The PDK used here is IHP SG13G2 with a modified .lib file: the timing, capacitance and power values were changed, while the .lef, .gds and wire RC files are unchanged. All results below are for the modified .lib, and differ from what the original PDK gives.

--- src/rtl/integer_result_buffer_if.sv ---
// Bus between the ALU/commit stages and integer_result_buffer.
// The master drives ALU results and the consumer acknowledge; the slave returns the head entry and stall.
interface integer_result_buffer_if #(
    parameter int unsigned XLEN = 32
);
    logic            flush_i;
    logic [XLEN-1:0] result_i;
    logic [4:0]      reg_dest_i;
    logic            is_branch_i;
    logic            branch_taken_i;
    logic            data_valid_i;
    logic            read_i;
    logic [XLEN-1:0] result_o;
    logic [4:0]      reg_dest_o;
    logic            is_branch_o;
    logic            branch_taken_o;
    logic            data_valid_o;
    logic            stall_o;

    modport master (
        output flush_i, result_i, reg_dest_i, is_branch_i, branch_taken_i, data_valid_i, read_i,
        input  result_o, reg_dest_o, is_branch_o, branch_taken_o, data_valid_o, stall_o
    );

    modport slave (
        input  flush_i, result_i, reg_dest_i, is_branch_i, branch_taken_i, data_valid_i, read_i,
        output result_o, reg_dest_o, is_branch_o, branch_taken_o, data_valid_o, stall_o
    );
endinterface

--- src/rtl/integer_result_buffer.sv ---
// Circular FIFO holding ALU results until writeback acknowledges them.
// Optional same-cycle bypass of an empty buffer is enabled with `define INT_RESULT_BYPASS_EN.
module integer_result_buffer #(
    parameter int unsigned DEPTH = 4,
    parameter int unsigned XLEN  = 32
) (
    input logic                   clk_i,
    input logic                   rst_i,
    integer_result_buffer_if.slave bus
);
    localparam int unsigned PTR_W  = $clog2(DEPTH);
    localparam int unsigned CNT_W  = PTR_W + 1;
    localparam int unsigned DEST_W = 5;

    typedef struct packed {
        logic [XLEN-1:0]   result;
        logic [DEST_W-1:0] reg_dest;
        logic              is_branch;
        logic              branch_taken;
    } entry_t;

    entry_t            mem [DEPTH];
    logic [PTR_W-1:0]  wr_ptr;
    logic [PTR_W-1:0]  rd_ptr;
    logic [CNT_W-1:0]  count;
    logic              full;
    logic              empty;
    logic              pop;
    logic              push;
    entry_t            in_entry;
    entry_t            head;

    assign full     = (count == CNT_W'(DEPTH));
    assign empty    = (count == '0);
    assign head     = mem[rd_ptr];
    assign in_entry = '{result:       bus.result_i,
                        reg_dest:     bus.reg_dest_i,
                        is_branch:    bus.is_branch_i,
                        branch_taken: bus.branch_taken_i};

    // A pop only ever takes a stored entry; a bypassed result never touches the pointers.
    assign pop = bus.read_i && !empty;

`ifdef INT_RESULT_BYPASS_EN
    logic bypass_consume;
    assign bypass_consume = empty && bus.data_valid_i && bus.read_i;
    assign push = bus.data_valid_i && (!full || pop) && !bypass_consume;
`else
    assign push = bus.data_valid_i && (!full || pop);
`endif

    // Pointer and occupancy tracking; flush outranks push and pop.
    always_ff @(posedge clk_i or posedge rst_i) begin
        if (rst_i) begin
            wr_ptr <= '0;
            rd_ptr <= '0;
            count  <= '0;
        end else if (bus.flush_i) begin
            wr_ptr <= '0;
            rd_ptr <= '0;
            count  <= '0;
        end else begin
            if (push) wr_ptr <= wr_ptr + PTR_W'(1);
            if (pop)  rd_ptr <= rd_ptr + PTR_W'(1);
            if (push && !pop)      count <= count + CNT_W'(1);
            else if (pop && !push) count <= count - CNT_W'(1);
        end
    end

    // Entry storage is not reset; occupancy alone decides what is visible.
    always_ff @(posedge clk_i) begin
        if (push && !bus.flush_i) mem[wr_ptr] <= in_entry;
    end

    always_comb begin
        bus.result_o       = '0;
        bus.reg_dest_o     = '0;
        bus.is_branch_o    = 1'b0;
        bus.branch_taken_o = 1'b0;
        bus.data_valid_o   = 1'b0;
        if (!empty) begin
            bus.result_o       = head.result;
            bus.reg_dest_o     = head.reg_dest;
            bus.is_branch_o    = head.is_branch;
            bus.branch_taken_o = head.branch_taken;
            bus.data_valid_o   = 1'b1;
        end
`ifdef INT_RESULT_BYPASS_EN
        else if (bus.data_valid_i) begin
            bus.result_o       = in_entry.result;
            bus.reg_dest_o     = in_entry.reg_dest;
            bus.is_branch_o    = in_entry.is_branch;
            bus.branch_taken_o = in_entry.branch_taken;
            bus.data_valid_o   = 1'b1;
        end
`endif
    end

    assign bus.stall_o = full;
endmodule

--- src/flat_wrapper.sv ---
// flat-port wrapper written by rule: the top's interface ports become plain ports
module integer_result_buffer_flat 
#(
    parameter int unsigned DEPTH = 4,
    parameter int unsigned XLEN  = 32
)
  (clk_i, rst_i, bus_flush_i, bus_result_i, bus_reg_dest_i, bus_is_branch_i, bus_branch_taken_i, bus_data_valid_i, bus_read_i, bus_result_o, bus_reg_dest_o, bus_is_branch_o, bus_branch_taken_o, bus_data_valid_o, bus_stall_o);
  integer_result_buffer_if #(.XLEN(XLEN)) bus_i ();
  input logic clk_i;
  input logic rst_i;
  input wire logic [$bits(bus_i.flush_i)-1:0] bus_flush_i;
  input wire logic [$bits(bus_i.result_i)-1:0] bus_result_i;
  input wire logic [$bits(bus_i.reg_dest_i)-1:0] bus_reg_dest_i;
  input wire logic [$bits(bus_i.is_branch_i)-1:0] bus_is_branch_i;
  input wire logic [$bits(bus_i.branch_taken_i)-1:0] bus_branch_taken_i;
  input wire logic [$bits(bus_i.data_valid_i)-1:0] bus_data_valid_i;
  input wire logic [$bits(bus_i.read_i)-1:0] bus_read_i;
  output wire logic [$bits(bus_i.result_o)-1:0] bus_result_o;
  output wire logic [$bits(bus_i.reg_dest_o)-1:0] bus_reg_dest_o;
  output wire logic [$bits(bus_i.is_branch_o)-1:0] bus_is_branch_o;
  output wire logic [$bits(bus_i.branch_taken_o)-1:0] bus_branch_taken_o;
  output wire logic [$bits(bus_i.data_valid_o)-1:0] bus_data_valid_o;
  output wire logic [$bits(bus_i.stall_o)-1:0] bus_stall_o;
  assign bus_i.flush_i = bus_flush_i;
  assign bus_i.result_i = bus_result_i;
  assign bus_i.reg_dest_i = bus_reg_dest_i;
  assign bus_i.is_branch_i = bus_is_branch_i;
  assign bus_i.branch_taken_i = bus_branch_taken_i;
  assign bus_i.data_valid_i = bus_data_valid_i;
  assign bus_i.read_i = bus_read_i;
  assign bus_result_o = bus_i.result_o;
  assign bus_reg_dest_o = bus_i.reg_dest_o;
  assign bus_is_branch_o = bus_i.is_branch_o;
  assign bus_branch_taken_o = bus_i.branch_taken_o;
  assign bus_data_valid_o = bus_i.data_valid_o;
  assign bus_stall_o = bus_i.stall_o;
  integer_result_buffer #(.DEPTH(DEPTH), .XLEN(XLEN)) u_core (.clk_i(clk_i), .rst_i(rst_i), .bus(bus_i));
endmodule
--- config.mk ---
export PLATFORM = ihp-sg13g2
export DESIGN_NAME = integer_result_buffer_flat
export DESIGN_NICKNAME = d
export VERILOG_FILES = /design/src/rtl/integer_result_buffer_if.sv /design/src/rtl/integer_result_buffer.sv /design/src/flat_wrapper.sv
export SDC_FILE = /design/constraint.sdc
export NUM_CORES = 1
export LEC_CHECK = 0
export ABC_AREA = 0
export BUFFER_PORTS_ARGS = -buffer_cell sg13g2_buf_1
export CORE_UTILIZATION = 35
export DETAILED_ROUTE_END_ITERATION = 10
export LIB_FILES = /design/modified/sg13g2_stdcell_typ_1p20V_25C.lib
export PLACE_DENSITY = 0.57
export RECOVER_POWER = 50
export SLEW_MARGIN = 20
export SYNTH_ARGS = -nofsm -noshare
export SYNTH_HDL_FRONTEND = slang
export SYNTH_SLANG_ARGS = --single-unit
--- constraint.sdc ---
create_clock -name clk_i -period 1.85 [get_ports clk_i]
set_input_delay 0.185 -clock clk_i [delete_from_list [all_inputs] [get_ports clk_i]]
set_output_delay 0.185 -clock clk_i [all_outputs]
set_load 0.03 [all_outputs]
--- ihp-sg13g2_excerpts/config.mk ---
# Excerpt of ihp-sg13g2/config.mk
# The design's config.mk overrides what is set with ?=.
export DONT_USE_CELLS += \
sg13g2_lgcp_1 \
sg13g2_sighold \
sg13g2_slgcp_1 \
sg13g2_dfrbp_2
export CORE_MARGIN ?= 17.5
export PLACE_DENSITY ?= 0.65
export MIN_ROUTING_LAYER    ?= Metal2
export MAX_ROUTING_LAYER    ?= Metal5
--- ihp-sg13g2_excerpts/tech.lef ---
# Excerpt of ihp-sg13g2/lef/sg13g2_tech.lef
LAYER Metal2
  TYPE ROUTING ;
  DIRECTION VERTICAL ;
  PITCH 0.48 ;
  WIDTH 0.20 ;
END Metal2
LAYER Metal3
  TYPE ROUTING ;
  DIRECTION HORIZONTAL ;
  PITCH 0.42 ;
  WIDTH 0.20 ;
END Metal3
LAYER Metal4
  TYPE ROUTING ;
  DIRECTION VERTICAL ;
  PITCH 0.48 ;
  WIDTH 0.20 ;
END Metal4
LAYER Metal5
  TYPE ROUTING ;
  DIRECTION HORIZONTAL ;
  PITCH 0.42 ;
  WIDTH 0.20 ;
END Metal5
# Excerpt of ihp-sg13g2/lef/sg13g2_stdcell.lef
SITE CoreSite
  CLASS CORE ;
  SIZE 0.48 BY 3.78 ;
END CoreSite
--- ihp-sg13g2_excerpts/setRC.tcl ---
# Excerpt of ihp-sg13g2/setRC.tcl
# kohm/um and pF/um, for estimates until the routed wires are extracted.
set_layer_rc -layer Metal2 -resistance 2.53519E-03 -capacitance 1.69121E-04
set_layer_rc -layer Metal3 -resistance 1.54329E-03 -capacitance 1.82832E-04
set_layer_rc -layer Metal4 -resistance 6.31424E-04 -capacitance 1.66454E-04
set_layer_rc -layer Metal5 -resistance 6.84051E-04 -capacitance 8.57431E-05
set_wire_rc -signal -resistance 2.07259E-03 -capacitance 1.73072E-04
set_wire_rc -clock -resistance 2.48603E-03 -capacitance 1.44812E-04
--- ihp-sg13g2_excerpts/modified/cells.lib ---
/* modified .lib: these are not the original PDK's values */
/* An excerpt, not the whole library; the values are the modified ones that the flow read. Cells:
   for some kinds of gate, the type with the most instances after synthesis (run 1). Some cells of
   the worst setup path after synthesis (run 1) are included. Some of that path's arcs have their
   delay table, with only the index points near the path's slews and loads. Of an arc's conditions,
   only those that set its delay on the path are kept. Further tables are examples, with their first
   few index points only. Other cells, attributes and tables are omitted. */
/* /design/modified/sg13g2_stdcell_typ_1p20V_25C.lib (modified) */
library (sg13g2_stdcell_typ_1p20V_25C) {
  delay_model : table_lookup;
  capacitive_load_unit (1,pf);
  leakage_power_unit : "1pW";
  time_unit : "1ns";
  voltage_unit : "1V";
  nom_voltage : 1.2;
  power_lut_template (POWER_7x7ds1) {
    variable_1 : input_transition_time;
    variable_2 : total_output_net_capacitance;
  }
  lu_table_template (TIMING_DELAY_7x7ds1) {
    variable_1 : input_net_transition;
    variable_2 : total_output_net_capacitance;
  }
  power_lut_template (passive_POWER_7x1ds1) {
    variable_1 : input_transition_time;
  }
  cell (sg13g2_a21oi_1) {
    area : 9.072;
    cell_leakage_power : 127.069;
    pin (Y) {
      direction : "output";
      function : "!((A1*A2)+B1)";
      max_capacitance : 0.3;
      timing () {
        related_pin : "A1";
        timing_sense : negative_unate;
        timing_type : combinational;
        cell_rise (TIMING_DELAY_7x7ds1) {
          index_1 ("0.0186, 0.0966");
          index_2 ("0.001, 0.0234, 0.039");
          values ( \
            "0.0436265, 0.166194, 0.249924", \
            "0.0675625, 0.196381, 0.280506" \
          );
        }
      }
    }
    pin (A1) {
      direction : "input";
      capacitance : 0.0020796;
    }
    pin (A2) {
      direction : "input";
      capacitance : 0.00210415;
    }
    pin (B1) {
      direction : "input";
      capacitance : 0.00198602;
    }
  }
  cell (sg13g2_and2_1) {
    area : 9.072;
    cell_leakage_power : 243.57;
    pin (X) {
      direction : "output";
      function : "(A*B)";
      max_capacitance : 0.3;
      timing () {
        related_pin : "A";
        timing_sense : positive_unate;
        timing_type : combinational;
        cell_rise (TIMING_DELAY_7x7ds1) {
          index_1 ("0.0186, 0.0966, 0.174");
          index_2 ("0.001, 0.0234, 0.039");
          values ( \
            "0.0921535, 0.187764, 0.248511", \
            "0.136897, 0.233861, 0.294502", \
            "0.166259, 0.264371, 0.325327" \
          );
        }
      }
      internal_power () {
        related_pin : "B";
        rise_power (POWER_7x7ds1) {
          index_1 ("0.0186, 0.0966, 0.174");
          index_2 ("0.001, 0.0234, 0.039");
          values ( \
            "0.0137471, 0.0144551, 0.0144592", \
            "0.0133134, 0.0139472, 0.0141166", \
            "0.0132343, 0.0137627, 0.0138238" \
          );
        }
      }
    }
    pin (A) {
      direction : "input";
      capacitance : 0.00226288;
    }
    pin (B) {
      direction : "input";
      capacitance : 0.00225715;
    }
  }
  cell (sg13g2_buf_1) {
    area : 7.2576;
    cell_leakage_power : 215.118;
    pin (X) {
      direction : "output";
      function : "A";
      max_capacitance : 0.3;
    }
    pin (A) {
      direction : "input";
      capacitance : 0.00239919;
    }
  }
  cell (sg13g2_buf_8) {
    area : 23.5872;
    pin (X) {
      direction : "output";
      function : "A";
      max_capacitance : 2.4;
      timing () {
        related_pin : "A";
        timing_sense : positive_unate;
        timing_type : combinational;
        cell_rise (TIMING_DELAY_7x7ds1) {
          index_1 ("0.0186, 0.0966");
          index_2 ("0.001, 0.1872");
          values ( \
            "0.0530769, 0.122275", \
            "0.0889946, 0.15931" \
          );
        }
      }
    }
    pin (A) {
      direction : "input";
      capacitance : 0.00907973;
    }
  }
  cell (sg13g2_dfrbpq_1) {
    area : 48.9888;
    cell_leakage_power : 1158.87;
    pin (Q) {
      direction : "output";
      function : "IQ";
      max_capacitance : 0.3;
      timing () {
        related_pin : "CLK";
        timing_sense : non_unate;
        timing_type : rising_edge;
        cell_fall (TIMING_DELAY_7x7ds1) {
          index_1 ("0.0186, 0.0966");
          index_2 ("0.001, 0.0234");
          values ( \
            "0.219085, 0.296948", \
            "0.272489, 0.350531" \
          );
        }
      }
    }
    pin (CLK) {
      direction : "input";
      capacitance : 0.00254811;
      internal_power () {
        rise_power (passive_POWER_7x1ds1) {
          index_1 ("0.0186, 0.0966");
          values ( \
            "0.0159074, 0.0153511" \
          );
        }
      }
    }
    pin (D) {
      direction : "input";
      capacitance : 0.00130605;
    }
    pin (RESET_B) {
      direction : "input";
      capacitance : 0.00467973;
    }
    ff (IQ,IQN) {
      clear : "RESET_B'";
      clocked_on : "CLK";
      next_state : "D";
    }
  }
  cell (sg13g2_inv_1) {
    area : 5.4432;
    cell_leakage_power : 71.8236;
    pin (Y) {
      direction : "output";
      function : "!(A)";
      max_capacitance : 0.3;
      timing () {
        related_pin : "A";
        timing_sense : negative_unate;
        timing_type : combinational;
        cell_rise (TIMING_DELAY_7x7ds1) {
          index_1 ("0.0186, 0.0966, 0.174");
          index_2 ("0.001, 0.0234, 0.039");
          values ( \
            "0.0302301, 0.124798, 0.188361", \
            "0.0585551, 0.187247, 0.253343", \
            "0.0727052, 0.236714, 0.310518" \
          );
        }
      }
    }
    pin (A) {
      direction : "input";
      capacitance : 0.00249468;
    }
  }
  cell (sg13g2_mux2_1) {
    area : 18.144;
    cell_leakage_power : 322.704;
    pin (X) {
      direction : "output";
      function : "(!S*A0)+(S*A1)";
      max_capacitance : 0.3;
      timing () {
        related_pin : "S";
        timing_sense : negative_unate;
        timing_type : combinational;
        when : "(A0 * !A1)";
        cell_fall (TIMING_DELAY_7x7ds1) {
          index_1 ("0.0186, 0.0966");
          index_2 ("0.001, 0.0234");
          values ( \
            "0.178803, 0.264042", \
            "0.22187, 0.307016" \
          );
        }
      }
      internal_power () {
        related_pin : "S";
        rise_power (POWER_7x7ds1) {
          index_1 ("0.0186, 0.0966");
          index_2 ("0.001, 0.0234");
          values ( \
            "0.00971214, 0.0101194", \
            "0.00961441, 0.010001" \
          );
        }
      }
    }
    pin (A0) {
      direction : "input";
      capacitance : 0.00211322;
    }
    pin (A1) {
      direction : "input";
      capacitance : 0.0021923;
    }
    pin (S) {
      direction : "input";
      capacitance : 0.00383824;
    }
  }
  cell (sg13g2_nand3_1) {
    area : 9.072;
    cell_leakage_power : 125.546;
    pin (Y) {
      direction : "output";
      function : "!(A*B*C)";
      max_capacitance : 0.3;
      timing () {
        related_pin : "A";
        timing_sense : negative_unate;
        timing_type : combinational;
        cell_rise (TIMING_DELAY_7x7ds1) {
          index_1 ("0.0186, 0.0966");
          index_2 ("0.001, 0.0234, 0.039");
          values ( \
            "0.0233129, 0.0813424, 0.12069", \
            "0.0448577, 0.120455, 0.161067" \
          );
        }
      }
    }
    pin (A) {
      direction : "input";
      capacitance : 0.00293737;
    }
    pin (B) {
      direction : "input";
      capacitance : 0.00306968;
    }
    pin (C) {
      direction : "input";
      capacitance : 0.00303875;
    }
  }
  cell (sg13g2_nor2_1) {
    area : 7.2576;
    cell_leakage_power : 100.337;
    pin (Y) {
      direction : "output";
      function : "!(A+B)";
      max_capacitance : 0.3;
      timing () {
        related_pin : "A";
        timing_sense : negative_unate;
        timing_type : combinational;
        cell_rise (TIMING_DELAY_7x7ds1) {
          index_1 ("0.0186, 0.0966, 0.174");
          index_2 ("0.001, 0.0234");
          values ( \
            "0.0494985, 0.204042", \
            "0.0774205, 0.240767", \
            "0.0925922, 0.272811" \
          );
        }
      }
    }
    pin (A) {
      direction : "input";
      capacitance : 0.00237173;
    }
    pin (B) {
      direction : "input";
      capacitance : 0.00227687;
    }
  }
  cell (sg13g2_o21ai_1) {
    area : 9.072;
    cell_leakage_power : 191.226;
    pin (Y) {
      direction : "output";
      function : "!((A1+A2)*B1)";
      max_capacitance : 0.3;
      timing () {
        related_pin : "A2";
        timing_sense : negative_unate;
        timing_type : combinational;
        cell_rise (TIMING_DELAY_7x7ds1) {
          index_1 ("0.0186, 0.0966");
          index_2 ("0.001, 0.0234");
          values ( \
            "0.0818773, 0.30291", \
            "0.123056, 0.352789" \
          );
        }
      }
    }
    pin (A1) {
      direction : "input";
      capacitance : 0.00316926;
    }
    pin (A2) {
      direction : "input";
      capacitance : 0.00314016;
    }
    pin (B1) {
      direction : "input";
      capacitance : 0.00301705;
    }
  }
  cell (sg13g2_or2_1) {
    area : 9.072;
    pin (X) {
      direction : "output";
      function : "(A+B)";
      max_capacitance : 0.3;
      timing () {
        related_pin : "A";
        timing_sense : positive_unate;
        timing_type : combinational;
        cell_fall (TIMING_DELAY_7x7ds1) {
          index_1 ("0.0186, 0.0966");
          index_2 ("0.001, 0.0234");
          values ( \
            "0.145583, 0.24708", \
            "0.191678, 0.294466" \
          );
        }
      }
    }
    pin (A) {
      direction : "input";
      capacitance : 0.00192563;
    }
    pin (B) {
      direction : "input";
      capacitance : 0.00179175;
    }
  }
  cell (sg13g2_or3_1) {
    area : 12.7008;
    cell_leakage_power : 165.815;
    pin (X) {
      direction : "output";
      function : "(A+B+C)";
      max_capacitance : 0.3;
    }
    pin (A) {
      direction : "input";
      capacitance : 0.0020235;
    }
    pin (B) {
      direction : "input";
      capacitance : 0.00197155;
    }
    pin (C) {
      direction : "input";
      capacitance : 0.0018744;
    }
  }
  cell (sg13g2_tiehi) {
    area : 7.2576;
    cell_leakage_power : 105.68;
    pin (L_HI) {
      direction : "output";
      function : "1";
    }
  }
  cell (sg13g2_xor2_1) {
    area : 14.5152;
    cell_leakage_power : 280.922;
    pin (X) {
      direction : "output";
      function : "(A^B)";
      max_capacitance : 0.3;
      timing () {
        related_pin : "A";
        timing_sense : non_unate;
        timing_type : combinational;
        cell_rise (TIMING_DELAY_7x7ds1) {
          index_1 ("0.0186, 0.0966, 0.174");
          index_2 ("0.001, 0.0234");
          values ( \
            "0.0534408, 0.173507", \
            "0.079479, 0.203628", \
            "0.0954135, 0.228983" \
          );
        }
      }
    }
    pin (A) {
      direction : "input";
      capacitance : 0.00476857;
    }
    pin (B) {
      direction : "input";
      capacitance : 0.00426256;
    }
  }
}
# results with the modified .lib
**Cells and area after synthesis (run 1), for the excerpt's cell types**

Cells by type:

| cell type | number | total area (µm²) |
|---|---|---|
| dfrbpq_1 | 163 | 7985.2 |
| mux2_1 | 156 | 2830.5 |
| and2_1 | 39 | 353.8 |
| buf_1 | 23 | 166.9 |
| nor2_1 | 7 | 50.8 |
| a21oi_1 | 4 | 36.3 |
| xor2_1 | 3 | 43.5 |
| nand3_1 | 3 | 27.2 |
| o21ai_1 | 3 | 27.2 |
| buf_8 | 2 | 47.2 |
| or3_1 | 2 | 25.4 |
| inv_1 | 2 | 10.9 |
| or2_1 | 1 | 9.1 |
| tiehi | 1 | 7.3 |
| other types (17) | 72 | 2052.1 |
| total | 481 | 13673.3 |

**Cell delays on the worst setup path before layout (run 1)**

OpenSTA, ideal clock, no wires.

- Path type: register to register
- Clock arrival at the launching flip-flop: 0.0000 ns

Arc by arc:

| cell type | pins | edges | input slew (ns) | load (pF) | arc delay (ns) | output arrival (ns) |
|---|---|---|---|---|---|---|
| dfrbpq_1 | CLK->Q | rise->fall | 0.0000 | 0.0178 | 0.2646 | 0.2646 |
| buf_16 | A->X | fall->fall | 0.0888 | 0.0204 | 0.0950 | 0.3596 |
| or2_1 | A->X | fall->fall | 0.0211 | 0.0047 | 0.1639 | 0.5235 |
| o21ai_1 | A2->Y | fall->rise | 0.0515 | 0.0130 | 0.2194 | 0.7429 |
| or4_1 | D->X | rise->rise | 0.2302 | 0.0092 | 0.2442 | 0.9871 |
| buf_8 | A->X | rise->rise | 0.0848 | 0.0735 | 0.1109 | 1.0979 |
| buf_16 | A->X | rise->rise | 0.0491 | 0.0387 | 0.0743 | 1.1722 |
| mux2_1 | S->X | rise->fall | 0.0237 | 0.0013 | 0.1828 | 1.3550 |

- Data arrival time: 1.3550 ns
- Data required time: 1.6727 ns
- Path slack: 0.3177 ns

# results with the modified .lib
==> results of run 1 <==
[flip-flops by register name (all words and copies together), names as in the netlist]
name           count
u_core.count       3
u_core.mem       156
u_core.rd_ptr      2
u_core.wr_ptr      2
[cell usage after synthesis, drive strengths merged (2+ instances only)]
cell / count / area, µm²
a21oi: 4 / 36.3
and2: 39 / 354
buf: 39 / 564
dfrbpq: 163 / 7990
inv: 2 / 10.9
mux2: 156 / 2830
mux4: 39 / 1490
nand2: 3 / 21.8
nand2b: 3 / 32.7
nand3: 3 / 27.2
nand4: 2 / 21.8
nor2: 7 / 50.8
nor2b: 3 / 27.2
nor4: 2 / 32.7
o21ai: 3 / 27.2
or2: 2 / 20.0
or3: 2 / 25.4
xor2: 3 / 43.5
[report_power, final]
| part | switching [mW] | internal (mW) |
|---|---|---|
| clock network | 1.16 | 3.01 |
| logic | 0.441 | 0.880 |
| registers | 0.271 | 8.68 |
| total | 1.87 | 12.6 |
[logic make-up after synthesis]
| logic type | Yosys count |
|---|---|
| mux | 195 |
| buf+inv | 41 |
| simple gates | 69 |
| compound gates | 8 |
| flops | 163 |
| other cells | 1 |
| xor+xnor | 4 |
[repair_timing]
| action | 4_1_cts | 5_1_grt |
|---|---|---|
| gates resized for setup | 6 | 29 |
| pin swaps | 1 | 1 |
| setup buffers | 0 | 2 |
| endpoints found under the setup margin | 29 | 36 |
[stage by stage]
stage / instances / instance area, µm² / util (%) / total power [mW] / worst slack [ns]
after global routing: 791 / 16900 / 44.5 / 14.9 / 0.00429
after CTS: 789 / 16800 / 44.3 / 14.5 / 0.00948
after detailed placement: 737 / 15300 / 40.2 / 10.3 / 0.183
after floorplan: 636 / 14800 / - / 9.97 / 0.318
after global placement: 737 / 15300 / 40.2 / 10.3 / 0.224
final: 791 / 16900 / 44.5 / 14.4 / 0.127
[worst paths after layout]
| path | slack, ns | depth (start not counted) | endpoint | start |
|---|---|---|---|---|
| min in group asynchronous | 0.37 | 2 | u_core.rd_ptr[0] | rst_i |
| max in group asynchronous | 1.45 | 2 | u_core.wr_ptr[1] | rst_i |
| worst max-delay path | 0.13 | 5 | bus_result_o[22] | u_core.rd_ptr[0] |
| worst min register to register | 0.43 | 1 | u_core.mem[2][25] | u_core.mem[2][25] |
| worst min-delay path | 0.06 | 2 | u_core.wr_ptr[0] | bus_flush_i |
| worst max register to register | 0.18 | 6 | u_core.mem[1][38] | u_core.count[1] |
[per-layer routing]
metal	vias to the layer above	track usage [%]	part of all wire, %
Metal3	24	9.73	44
Metal2	1965	14.6	55
Metal1	2378	-	-
Metal4	0	0.0964	0.56
Metal5	-	0	0
[critical path, cell delays in order (launching register included)]
cell and delay, ns:
dfrbpq_2 0.31, buf_4 0.15, buf_4 0.14, mux4_1 0.32
and2_1 0.13, buf_1 0.13
[final cells by class]
type	count	area share, %
repair buffers	142	6.77
flip-flops and latches	163	47.2
clock buffers	52	9.05
inverters	2	0.0644
multi-input cells	276	30.2
tie cells	156	6.69
==> impl_results.md, run 1 <==
* Status: finished with violations
* Failing checks: max-fanout violations
* DRC Markers at 0
* Final HPWL DP at 17.6 mm
* Simple logic cell fraction of the synthesized area at 4.79%
* GPL Wtd Cong at roughly 0.5
* Period utilization at 93.1%
* Diode count at 0
* Area grow syn2layout at 23.7%
* Tap cells at 0
* Full die area at 54,100 µm²
* Slew headroom at 88.0%
* VDD IR max at 11,700 µV
* Syn_area_per_cell at 28.4 µm²
* Worst Max-Slew Pin Slew at roughly 0.30 ns
* Metal4 WL post-DR at 133 µm
* Total number of vias at between 4,000 and 5,000
* Net count, final at roughly 830
* Initial antenna violation count at 0
* IO Port Bufs at 84
* #FFs+latches synth at 163
* Die Span Y at 233 µm
* Routed Antenna Nets at 0
* Max-fanout violation count at 1
* DR pass1 iterations at 4
* Netlist Area Pre-Place at roughly 14,000 µm²
* Crit start category: flop
* Grt total ovfl at 0
* CTS Root Cell: buf_8
* Fmax at 580 MHz
* 1st-iter DRT viols at 193
* Syn Inst Count at 481
* Wire length on Metal2 at 13.1 mm
* Library cells used by synthesis at 31
* Commonest non-fill, non-tap cell in the layout: dfrbpq_1
* Syn. warnings at 1
* WL/cell at ~30 µm
* Main synth FF type: dfrbpq_1
* Initial Util at 36.0%
* Reg area at 7990 µm²
* Clk Latency, worst-skew pair at 0.36 ns
* Worst-path fanout max at 7
* GRT Total Usage at 5.98%
* Period minus WS final at approximately 1.7 ns
* Vias in the first global route at 5,132
* Sum Neg Setup Slack at 0 ns
* Width of the die at 233 µm
* Final hold slack at 0.0553 ns
* Sequential share of the synthesized area at 58.4%
* Post-synthesis compound-gate area fraction at less than 1%
* Io pins at 85
* Pin count of the biggest net entering global routing at 17
* Total of max-cap violations at 0
* Max Slew Vio Count at 0
* Combinational family with the most area after synthesis: multiplexers
* Pwr per Cell Area at 854 nW/µm²
* Hold_buf cts at 0
* Leakage at ~2600 nW
* Final Hold Vio Count at 0
* Post-synthesis xor/xnor area fraction at 0.425%
* # fillers at 2,144
* CTS tree: built
* RSZ-0062 raised after global routing: no
* Core footprint at approximately 38,000 µm²
* Clock Path Buffers at 3
* H-tree levels at 5
* Detailed-route vias per instance at roughly 5.5
* CTS sink cnt at around 160
* Clock Skew at slightly above 0.009 ns
* First-pass GRT wire length at 37.0 mm
* Metal3 Wirelength at around 11 mm
* Multi-input gate area at 5110 µm²
* Mux share of post-synthesis cell area at 31.6%
* Setup violations, final at 0
* Crit path DAT at 1.54 ns
* CTS buffer count at 49
* Row count at 51
* Routed WL at roughly 24 mm
* Min-delay worst type: in -> reg
* Nature of the critical path endpoint: primary output
* Layout cell share with drive strength beyond 1 at 12.4%
* Critical path class: reg -> out
* Clock-pin slew of the registers on the worst-case setup and hold paths at 0.02 ns
* Commonest non-fill, non-tap cells in the layout: dfrbpq_1 (160), mux2_1 (156), tiehi (156), buf_1 (102)
* Data required time of the critical path at 1.66 ns
Note: power is estimated with default switching activity, not from simulation.
==> run 2: changes to the inputs <==
--- a/config.mk
+++ b/config.mk
@@ -12,6 +12,7 @@
 export LIB_FILES = /design/modified/sg13g2_stdcell_typ_1p20V_25C.lib
 export PLACE_DENSITY = 0.57
 export RECOVER_POWER = 50
+export REMOVE_ABC_BUFFERS = 1
 export SLEW_MARGIN = 20
 export SYNTH_ARGS = -nofsm -noshare
 export SYNTH_HDL_FRONTEND = slang
# results with the modified .lib
==> run 2 against run 1 <==
  * The run still ends with max-fanout violations unresolved
  * Sequential share of layout area shrank 0.23 points
  * Flip-flop and latch count is the same
  * Critical path depth grew 1
  * Combinational power is essentially flat
  * Non-clock buffer count is the same
  * Largest cell class unchanged
  * Highest routed layer unchanged
==> impl_results.md, run 2 (synthesis gave the netlist of run 1 again) <==
* H-tree levels at 5 (unchanged)
* Worst-path fanout max at 8 (was 7)
* Period minus WS final at 1.75 ns (was 1.72 ns)
* Crit path cell chain: buf_1 -> or3_1 -> buf_4 -> buf_2 -> and2_1 -> buf_1 (was buf_4 -> buf_4 -> mux4_1 -> and2_1 -> buf_1)
* Crit start category: flop (unchanged)
* DRC Markers at 0 (unchanged)
* Hold path start: bus_flush_i (unchanged)
* Tap cells at 0 (unchanged)
* Full die area at 54,100 µm² (unchanged)
* CTS sink cnt at 163 (unchanged)
* GPL Wtd Cong at 0.482 (was 0.500)
* Total of max-cap violations at 0 (unchanged)
* Max-fanout violation count at 1 (unchanged)
* Routed Antenna Nets at 0 (unchanged)
* Clock Skew at 0.00419 ns (was 0.00924 ns)
* Nature of the critical path endpoint: primary output (unchanged)
* Die Span Y at 233 µm (unchanged)
* # fillers at 2,168 (was 2,144)
* Pint at 12.6 mW (about the same)
* Leakage at 2620 nW (was 2640 nW)
* Max Slew Vio Count at 0 (unchanged)
* Slew headroom at 80.8% (was 88.0%)
* VDD IR max at 10,700 µV (was 11,700 µV)
* R2R Path Start: u_core.count[1] (unchanged)
* Critical Path Source: u_core.count[0] (was u_core.rd_ptr[0])
* Io pins at 85 (unchanged)
* Hold_buf cts at 0 (unchanged)
* Pin count of the biggest net entering global routing at 17 (unchanged)
* WL/cell at 30.8 µm (was 30.0 µm)
* Row count at 51 (unchanged)
* Pwr per Cell Area at 851 nW/µm² (was 854 nW/µm²)
* Reg2reg setup slack at 0.25 ns (was 0.18 ns)
* Final hold slack at 0.0366 ns (was 0.0553 ns)
* Multi-input gate area at 5110 µm² (about the same)
* Initial antenna violation count at 0 (unchanged)
* Width of the die at 233 µm (unchanged)
* Logic pwr share at 9.3% (was 9.1%)
* Clock Path Buffers at 3 (unchanged)
* Slowest-stage cell, CP: dfrbpq_1 (was mux4_1)
* Sum Neg Setup Slack at 0 ns (unchanged)
* Clk Latency, worst-skew pair at 0.36 ns (about the same)
* Max reg flops at 156 (unchanged)
* Area grow syn2layout at 24.3% (was 23.7%)
* Critical path buffers and inverters at 4 (was 3)
* Switching share of power at 13.0% (about the same)
* Placed cell area at 15,400 µm² (was 15,300 µm²)
* Crit path DAT at 1.56 ns (was 1.54 ns)
* Critical path endpoint: bus_result_o[24] (was bus_result_o[22])
* Worst Reg-to-Reg Cells at 7 (was 6)
* Final HPWL DP at 18.1 mm (was 17.6 mm)
* Net Switching at 1.87 mW (about the same)
* Reg area at 7990 µm² (unchanged)
* CTS Root Cell: buf_8 (unchanged)
* Fmax at 572 MHz (was 580 MHz)
* Worst Max-Slew Pin Slew at 0.480 ns (was 0.301 ns)
* Slowest stage delay, CP at 0.25 ns (was 0.32 ns)
* Largest reg by FF count: u_core.mem (unchanged)
* Core footprint at 38,000 µm² (unchanged)
* CTS buffer count at 49 (unchanged)
* Diode count at 0 (unchanged)
* Top Registers: u_core.mem (156), u_core.count (3) (unchanged)
* DR pass1 iterations at 4 (unchanged)
* Grt total ovfl at 0 (unchanged)
* Clock-pin slew of the registers on the worst-case setup and hold paths at 0.02 ns (about the same)
* Detailed-route vias per instance at 5.56 (was 5.52)
* Delay-heaviest family, CP: buffers and inverters (unchanged)
* Status: finished with violations (unchanged)
* IO Port Bufs at 84 (unchanged)
* Commonest non-fill, non-tap cells in the layout: dfrbpq_1 (160), mux2_1 (156), tiehi (156), buf_1 (98) (was dfrbpq_1 (160), mux2_1 (156), tiehi (156), buf_1 (102))
* 1st-iter DRT viols at 150 (was 193)
* Net count, final at 834 (unchanged)
* Routed WL at 24.4 mm (was 23.7 mm)
* First-pass GRT wire length at 37.5 mm (was 37.0 mm)
* Data required time of the critical path at 1.66 ns (about the same)
* CTS tree: built (unchanged)
* Final Hold Vio Count at 0 (unchanged)
* GRT Total Usage at 6.12% (was 5.98%)
* Finished Cell Area at 17,000 µm² (was 16,900 µm²)
* Initial Util at 36.0% (unchanged)
* Setup violations, final at 0 (unchanged)
* Failing checks: max-fanout violations (unchanged)
* Clk pwr share at 28.8% (was 28.9%)
* Total number of vias at 4,396 (was 4,367)
* Critical path class: reg -> out (unchanged)
* Period utilization at 94.5% (was 93.1%)
* Reg-to-reg endpoint: u_core.mem[0][33] (was u_core.mem[1][38])
* Most frequent CP cell: buf_1 (was buf_4)
* Commonest non-fill, non-tap cell in the layout: dfrbpq_1 (unchanged)
* RSZ-0062 raised after global routing: yes (was no)
* Min-delay worst type: in -> reg (unchanged)
* Levels on crit path at 6 (was 5)
* Sequential Power Share at 61.9% (was 62.0%)
* Layout cell share with drive strength beyond 1 at 13.0% (was 12.4%)
* Vias in the first global route at 5,115 (was 5,132)
run 2: how the worst min path moves through the flow:
stage	to	slack (ns)	cells after the start
global route	u_core.count[1]	0.01	2
CTS	u_core.count[1]	0.01	2
floorplan	u_core.count[0]	0.25	1
detailed placement	u_core.count[1]	0.39	2
global placement	u_core.count[1]	0.39	2
finish	u_core.count[1]	0.04	2
run 2: final cells by class:
cell class                      instances  share of cell area, %
Multi-Input combinational cell        276                   30.0
Inverter                                2                 0.0640
Clock buffer                           52                   9.01
Timing Repair Buffer                  142                   7.21
Sequential cell                       163                   47.0
Tie cell                              156                   6.66
run 2: power groups by stage:
stage	Combinational [mW]	Clock (mW)	Sequential [mW]
2_1_floorplan	1.08	0	8.90
3_3_place_gp	1.29	0	8.98
3_5_place_dp	1.32	0	9.02
4_1_cts	1.34	4.22	8.97
5_1_grt	1.46	4.38	9.03
6_report	1.34	4.16	8.96
run 2: worst register-to-register path, stage delays in order, from the launching register on:
cell	delay [ns]
dfrbpq_1	0.25
or2_1	0.14
o21ai_1	0.10
buf_1	0.11
nor4_2	0.16
buf_2	0.17
buf_1	0.22
mux2_1	0.28
run 2: what timing repair did:
item	4_1_cts	5_1_grt
setup endpoints to repair	36	33
resized for setup	9	22
setup buffers	0	3
pin swaps	1	2
run 2: stage by stage:
step	std cells	utilization [%]	power (mW)	setup slack [ns]
after floorplan	597	-	9.97	-0.580
after global placement	736	40.4	10.3	0.118
after detailed placement	736	40.4	10.3	0.125
after CTS	788	44.5	14.5	0.00908
after global routing	791	44.7	14.9	-0.0252
final	791	44.7	14.5	0.101
run 2: layer usage:
metal / track usage (%) / vias up / routed length [µm] / share of wire [%]
Metal2: 14.8 / 1984 / 13200 / 54
Metal1: - / 2392 / - / -
Metal4: 0 / 0 / 94 / 0.39
Metal3: 10.2 / 20 / 11100 / 45
Metal5: 0 / - / 0 / 0
==> run 3: changes to the inputs <==
--- a/config.mk
+++ b/config.mk
@@ -5,12 +5,14 @@
 export SDC_FILE = /design/constraint.sdc
 export NUM_CORES = 1
 export LEC_CHECK = 0
-export ABC_AREA = 0
+export ABC_AREA = 1
 export BUFFER_PORTS_ARGS = -buffer_cell sg13g2_buf_1
+export CELL_PAD_IN_SITES_DETAIL_PLACEMENT = 0
+export CELL_PAD_IN_SITES_GLOBAL_PLACEMENT = 1
 export CORE_UTILIZATION = 35
 export DETAILED_ROUTE_END_ITERATION = 10
 export LIB_FILES = /design/modified/sg13g2_stdcell_typ_1p20V_25C.lib
-export PLACE_DENSITY = 0.57
+export PLACE_DENSITY = 0.68
 export RECOVER_POWER = 50
 export REMOVE_ABC_BUFFERS = 1
 export SLEW_MARGIN = 20
# results with the modified .lib
==> run 3 against run 2 <==
  * The flow still finishes with violations (max-fanout violations)
  * Flip-flop and latch count did not move
  * Hold slack got worse by 0.022 ns
  * Non-clock buffer count rose by 74
  * Via count rose by 45%
  * Combinational power rose by 150%
  * Wire length rose by 9.3%
  * Register-to-register slack got worse by 0.03 ns
  * Core utilization rose by 1.2 points
  * Critical endpoint is now bus_result_o[14]
==> impl_results.md, run 3 <==
* Final Hold Vio Count at 0 (unchanged)
* Initial antenna violation count at 0 (unchanged)
* Max reg flops at 156 (unchanged)
* Max Slew Vio Count at 0 (unchanged)
* WL/cell at 21.1 µm (was 30.8 µm)
* Final worst slack at 0.189 ns (was 0.101 ns)
* Core footprint at 39,500 µm² (was 38,000 µm²)
* Largest reg by FF count: u_core.mem (unchanged)
* Fmax at 602 MHz (was 572 MHz)
* Critical path class: reg -> out (unchanged)
* Die Span Y at 237 µm (was 233 µm)
* Clock-pin slew of the registers on the worst-case setup and hold paths at 0.02 ns (about the same)
* GRT Total Usage at 6.43% (was 6.12%)
* Nature of the critical path endpoint: primary output (unchanged)
* Width of the die at 237 µm (was 233 µm)
* Grt total ovfl at 0 (unchanged)
* CTS Root Cell: buf_8 (unchanged)
* Clock Path Buffers at 3 (unchanged)
* IO Port Bufs at 84 (unchanged)
* Net Switching at 3.27 mW (was 1.87 mW)
* Clk pwr share at 24.3% (was 28.8%)
* CTS sink cnt at 163 (unchanged)
* First-pass GRT wire length at 42.2 mm (was 37.5 mm)
* Slowest stage delay, CP at 0.30 ns (was 0.25 ns)
* H-tree levels at 5 (unchanged)
* CTS tree: built (unchanged)
* Total number of vias at 6,387 (was 4,396)
* Crit start category: flop (unchanged)
* Data required time of the critical path at 1.66 ns (about the same)
* GPL Wtd Cong at 0.490 (was 0.482)
* Logic pwr share at 19.5% (was 9.3%)
* Syn Inst Count at 907 (was 481)
* Largest cells by area after synthesis: dfrbpq_1 (56%), o21ai_1 (10%), a21oi_1 (7.6%) (was dfrbpq_1 (58%), mux2_1 (21%), mux4_1 (11%))
* Netlist Area Pre-Place at 14,200 µm² (was 13,700 µm²)
* Pin count of the biggest net entering global routing at 17 (unchanged)
* Levels on crit path at 8 (was 6)
* Layout cell share with drive strength beyond 1 at 7.83% (was 13.0%)
* Max-fanout violation count at 1 (unchanged)
* Pwr per Cell Area at 944 nW/µm² (was 851 nW/µm²)
* Routed WL at 26.7 mm (was 24.4 mm)
* Slew headroom at 89.1% (was 80.8%)
* Final HPWL DP at 20.2 mm (was 18.1 mm)
* Top Registers: u_core.mem (156), u_core.count (3) (unchanged)
* Switching share of power at 19.1% (was 13.0%)
* Commonest non-fill, non-tap cell in the layout: dfrbpq_1 (unchanged)
* Sequential share of the synthesized area at 56.1% (was 58.4%)
* Main synth FF type: dfrbpq_1 (unchanged)
* Period utilization at 89.8% (was 94.5%)
* Syn_area_per_cell at 15.7 µm² (was 28.4 µm²)
* Tap cells at 0 (unchanged)
* Yosys top cell area share at 56.1% (was 58.4%)
* Top-count cell post-synth: dfrbpq_1 (unchanged)
* Row count at 52 (was 51)
* Total of max-cap violations at 0 (unchanged)
* Clk Latency, worst-skew pair at 0.37 ns (was 0.36 ns)
* Worst Max-Slew Pin Slew at 0.272 ns (was 0.480 ns)
* 1st-iter DRT viols at 233 (was 150)
* Diode count at 0 (unchanged)
* Synth cell count leaders: dfrbpq_1 (163), o21ai_1 (158), nand2_1 (126), a21oi_1 (119), inv_1 (90) (was dfrbpq_1 (163), mux2_1 (156), and2_1 (39), mux4_1 (39), buf_1 (23))
* Hold Path Cell Cnt at 3 (was 2)
* Crit path DAT at 1.48 ns (was 1.56 ns)
* Metal4 WL post-DR at 105 µm (was 94 µm)
* Io pins at 85 (unchanged)
* Setup WS pre-CTS at 0.217 ns (was 0.125 ns)
* Syn. warnings at 1 (unchanged)
* #FFs+latches synth at 163 (unchanged)
* VDD IR max at 26,700 µV (was 10,700 µV)
* Period minus WS final at 1.66 ns (was 1.75 ns)
* Worst-path fanout max at 8 (unchanged)
* CTS buffer count at 49 (unchanged)
* Detailed-route vias per instance at 5.05 (was 5.56)
* Finished Core Util at 45.9% (was 44.7%)
* Routed Antenna Nets at 0 (unchanged)
* Worst Reg-to-Reg Cells at 8 (was 7)
* Sequential Power Share at 56.2% (was 61.9%)
* Full die area at 56,000 µm² (was 54,100 µm²)
* Failing checks: max-fanout violations (unchanged)
* Top cell type by total area after synthesis: dfrbpq_1 (unchanged)
* DR pass1 iterations at 4 (unchanged)
* Commonest non-fill, non-tap cells in the layout: dfrbpq_1 (163), o21ai_1 (158), tiehi (156), buf_1 (149), nand2_1 (125) (was dfrbpq_1 (160), mux2_1 (156), tiehi (156), buf_1 (98))
* Min-delay worst type: in -> reg (unchanged)
* Metal3 Wirelength at 12.3 mm (was 11.1 mm)
* Slowest-stage cell, CP: dfrbpq_1 (unchanged)
* Wire length on Metal2 at 14.3 mm (was 13.2 mm)
* Library cells used by synthesis at 18 (was 31)
* Vias in the first global route at 6,791 (was 5,115)
* Clock Skew at 0.0170 ns (was 0.00419 ns)
* Net count, final at 1,307 (was 834)
* Leakage at 2620 nW (about the same)
* Design Power at 17.1 mW (was 14.5 mW)
* Crit path cell chain: inv_4 -> buf_8 -> buf_1 -> buf_2 -> a21oi_1 -> o21ai_1 -> a21oi_1 -> buf_2 (was buf_1 -> or3_1 -> buf_4 -> buf_2 -> and2_1 -> buf_1)
* Area grow syn2layout at 27.5% (was 24.3%)
* Initial Util at 36.0% (about the same)
* Setup violations, final at 0 (unchanged)
* Status: finished with violations (unchanged)
* Pint at 13.8 mW (was 12.6 mW)
* DRC Markers at 0 (unchanged)
* Critical path buffers and inverters at 5 (was 4)
* Delay-heaviest family, CP: buffers and inverters (unchanged)
==> run 3: cell types whose count changed after synthesis, moves of 7 or more <==
cell and change:
mux2_1 -156, o21ai_1 +155, nand2_1 +123, a21oi_1 +115, inv_1 +88, nand2b_1 +76
nand3_1 +47, and2_1 -39, mux4_1 -39, nor2_1 +39, buf_2 +15, buf_8 +7
==> run 3: repair_timing <==
action	CTS	global route
pin swaps	0	1
resized for setup	2	24
endpoints found under the setup margin	16	32
hold buffers	15	13
setup buffers	0	1
hold endpoints to repair	15	13
==> run 3: path summary, 6_finish.rpt <==
kind / from / to / slack (ns)
worst max-delay path: u_core.rd_ptr[0] / bus_result_o[14] / 0.19
worst min-delay path: bus_result_i[13] / u_core.mem[2][20] / 0.01
worst max register to register: u_core.count[0] / u_core.mem[1][18] / 0.22
worst min register to register: u_core.mem[2][15] / u_core.mem[2][15] / 0.38
max in group asynchronous: rst_i / u_core.wr_ptr[1] / 1.49
min in group asynchronous: rst_i / u_core.count[0] / 0.33
==> run 3: final cells by class <==
cell class / instances / area [µm²]
Fill cell: 2425 / 21400
Sequential cell: 163 / 7990
Multi-Input combinational cell: 587 / 5030
Timing Repair Buffer: 216 / 1950
Clock buffer: 52 / 1530
Tie cell: 156 / 1130
Inverter: 90 / 503
==> run 3: logic make-up (layout without fill, tap and decap cells) <==
group,count (synthesis),count (layout),synth area share (%)
buffers and inverters,156,358,8.48
other,1,156,0.0510
AOI/OAI and AO/OA,277,277,17.7
DFF,163,163,56.1
and+or+nand+nor,310,310,17.7
==> run 3: through the flow <==
step           TNS, ns  instances  cell area [µm²]  hold slack [ns]
5_1_grt        -0.0110       1264            18100          0.00250
3_5_place_dp         0       1183            16100            0.380
2_1_floorplan  -147.77        996            14600            0.264
6_report             0       1264            18100           0.0142
3_3_place_gp         0       1183            16100            0.376
4_1_cts              0       1250            17900         0.000693
==> run 3: worst reg2reg max path, stage delays in order, from the launching register on <==
cell,delay (ns)
dfrbpq_1,0.29
nor2_2,0.09
nand3_1,0.08
nand2_2,0.07
nor2_2,0.13
nand3_1,0.25
buf_2,0.20
buf_1,0.15
o21ai_1,0.16
==> run 3: power by group through the flow <==
stage,Sequential [mW],Clock (mW),Combinational [mW]
final,9.62,4.16,3.34
after global routing,9.70,4.41,3.74
after CTS,9.62,4.23,3.32
after detailed placement,9.67,0,3.28
after global placement,9.66,0,3.24
after floorplan,9.59,0,2.34
==> run 3: per-layer routing <==
| metal | track usage [%] | part of all wire (%) | vias to the layer above |
|---|---|---|---|
| Metal1 | - | - | 3645 |
| Metal3 | 11.2 | 46 | 20 |
| Metal4 | 0.0698 | 0.39 | 0 |
| Metal5 | 0 | 0 | - |
| Metal2 | 14.8 | 54 | 2722 |
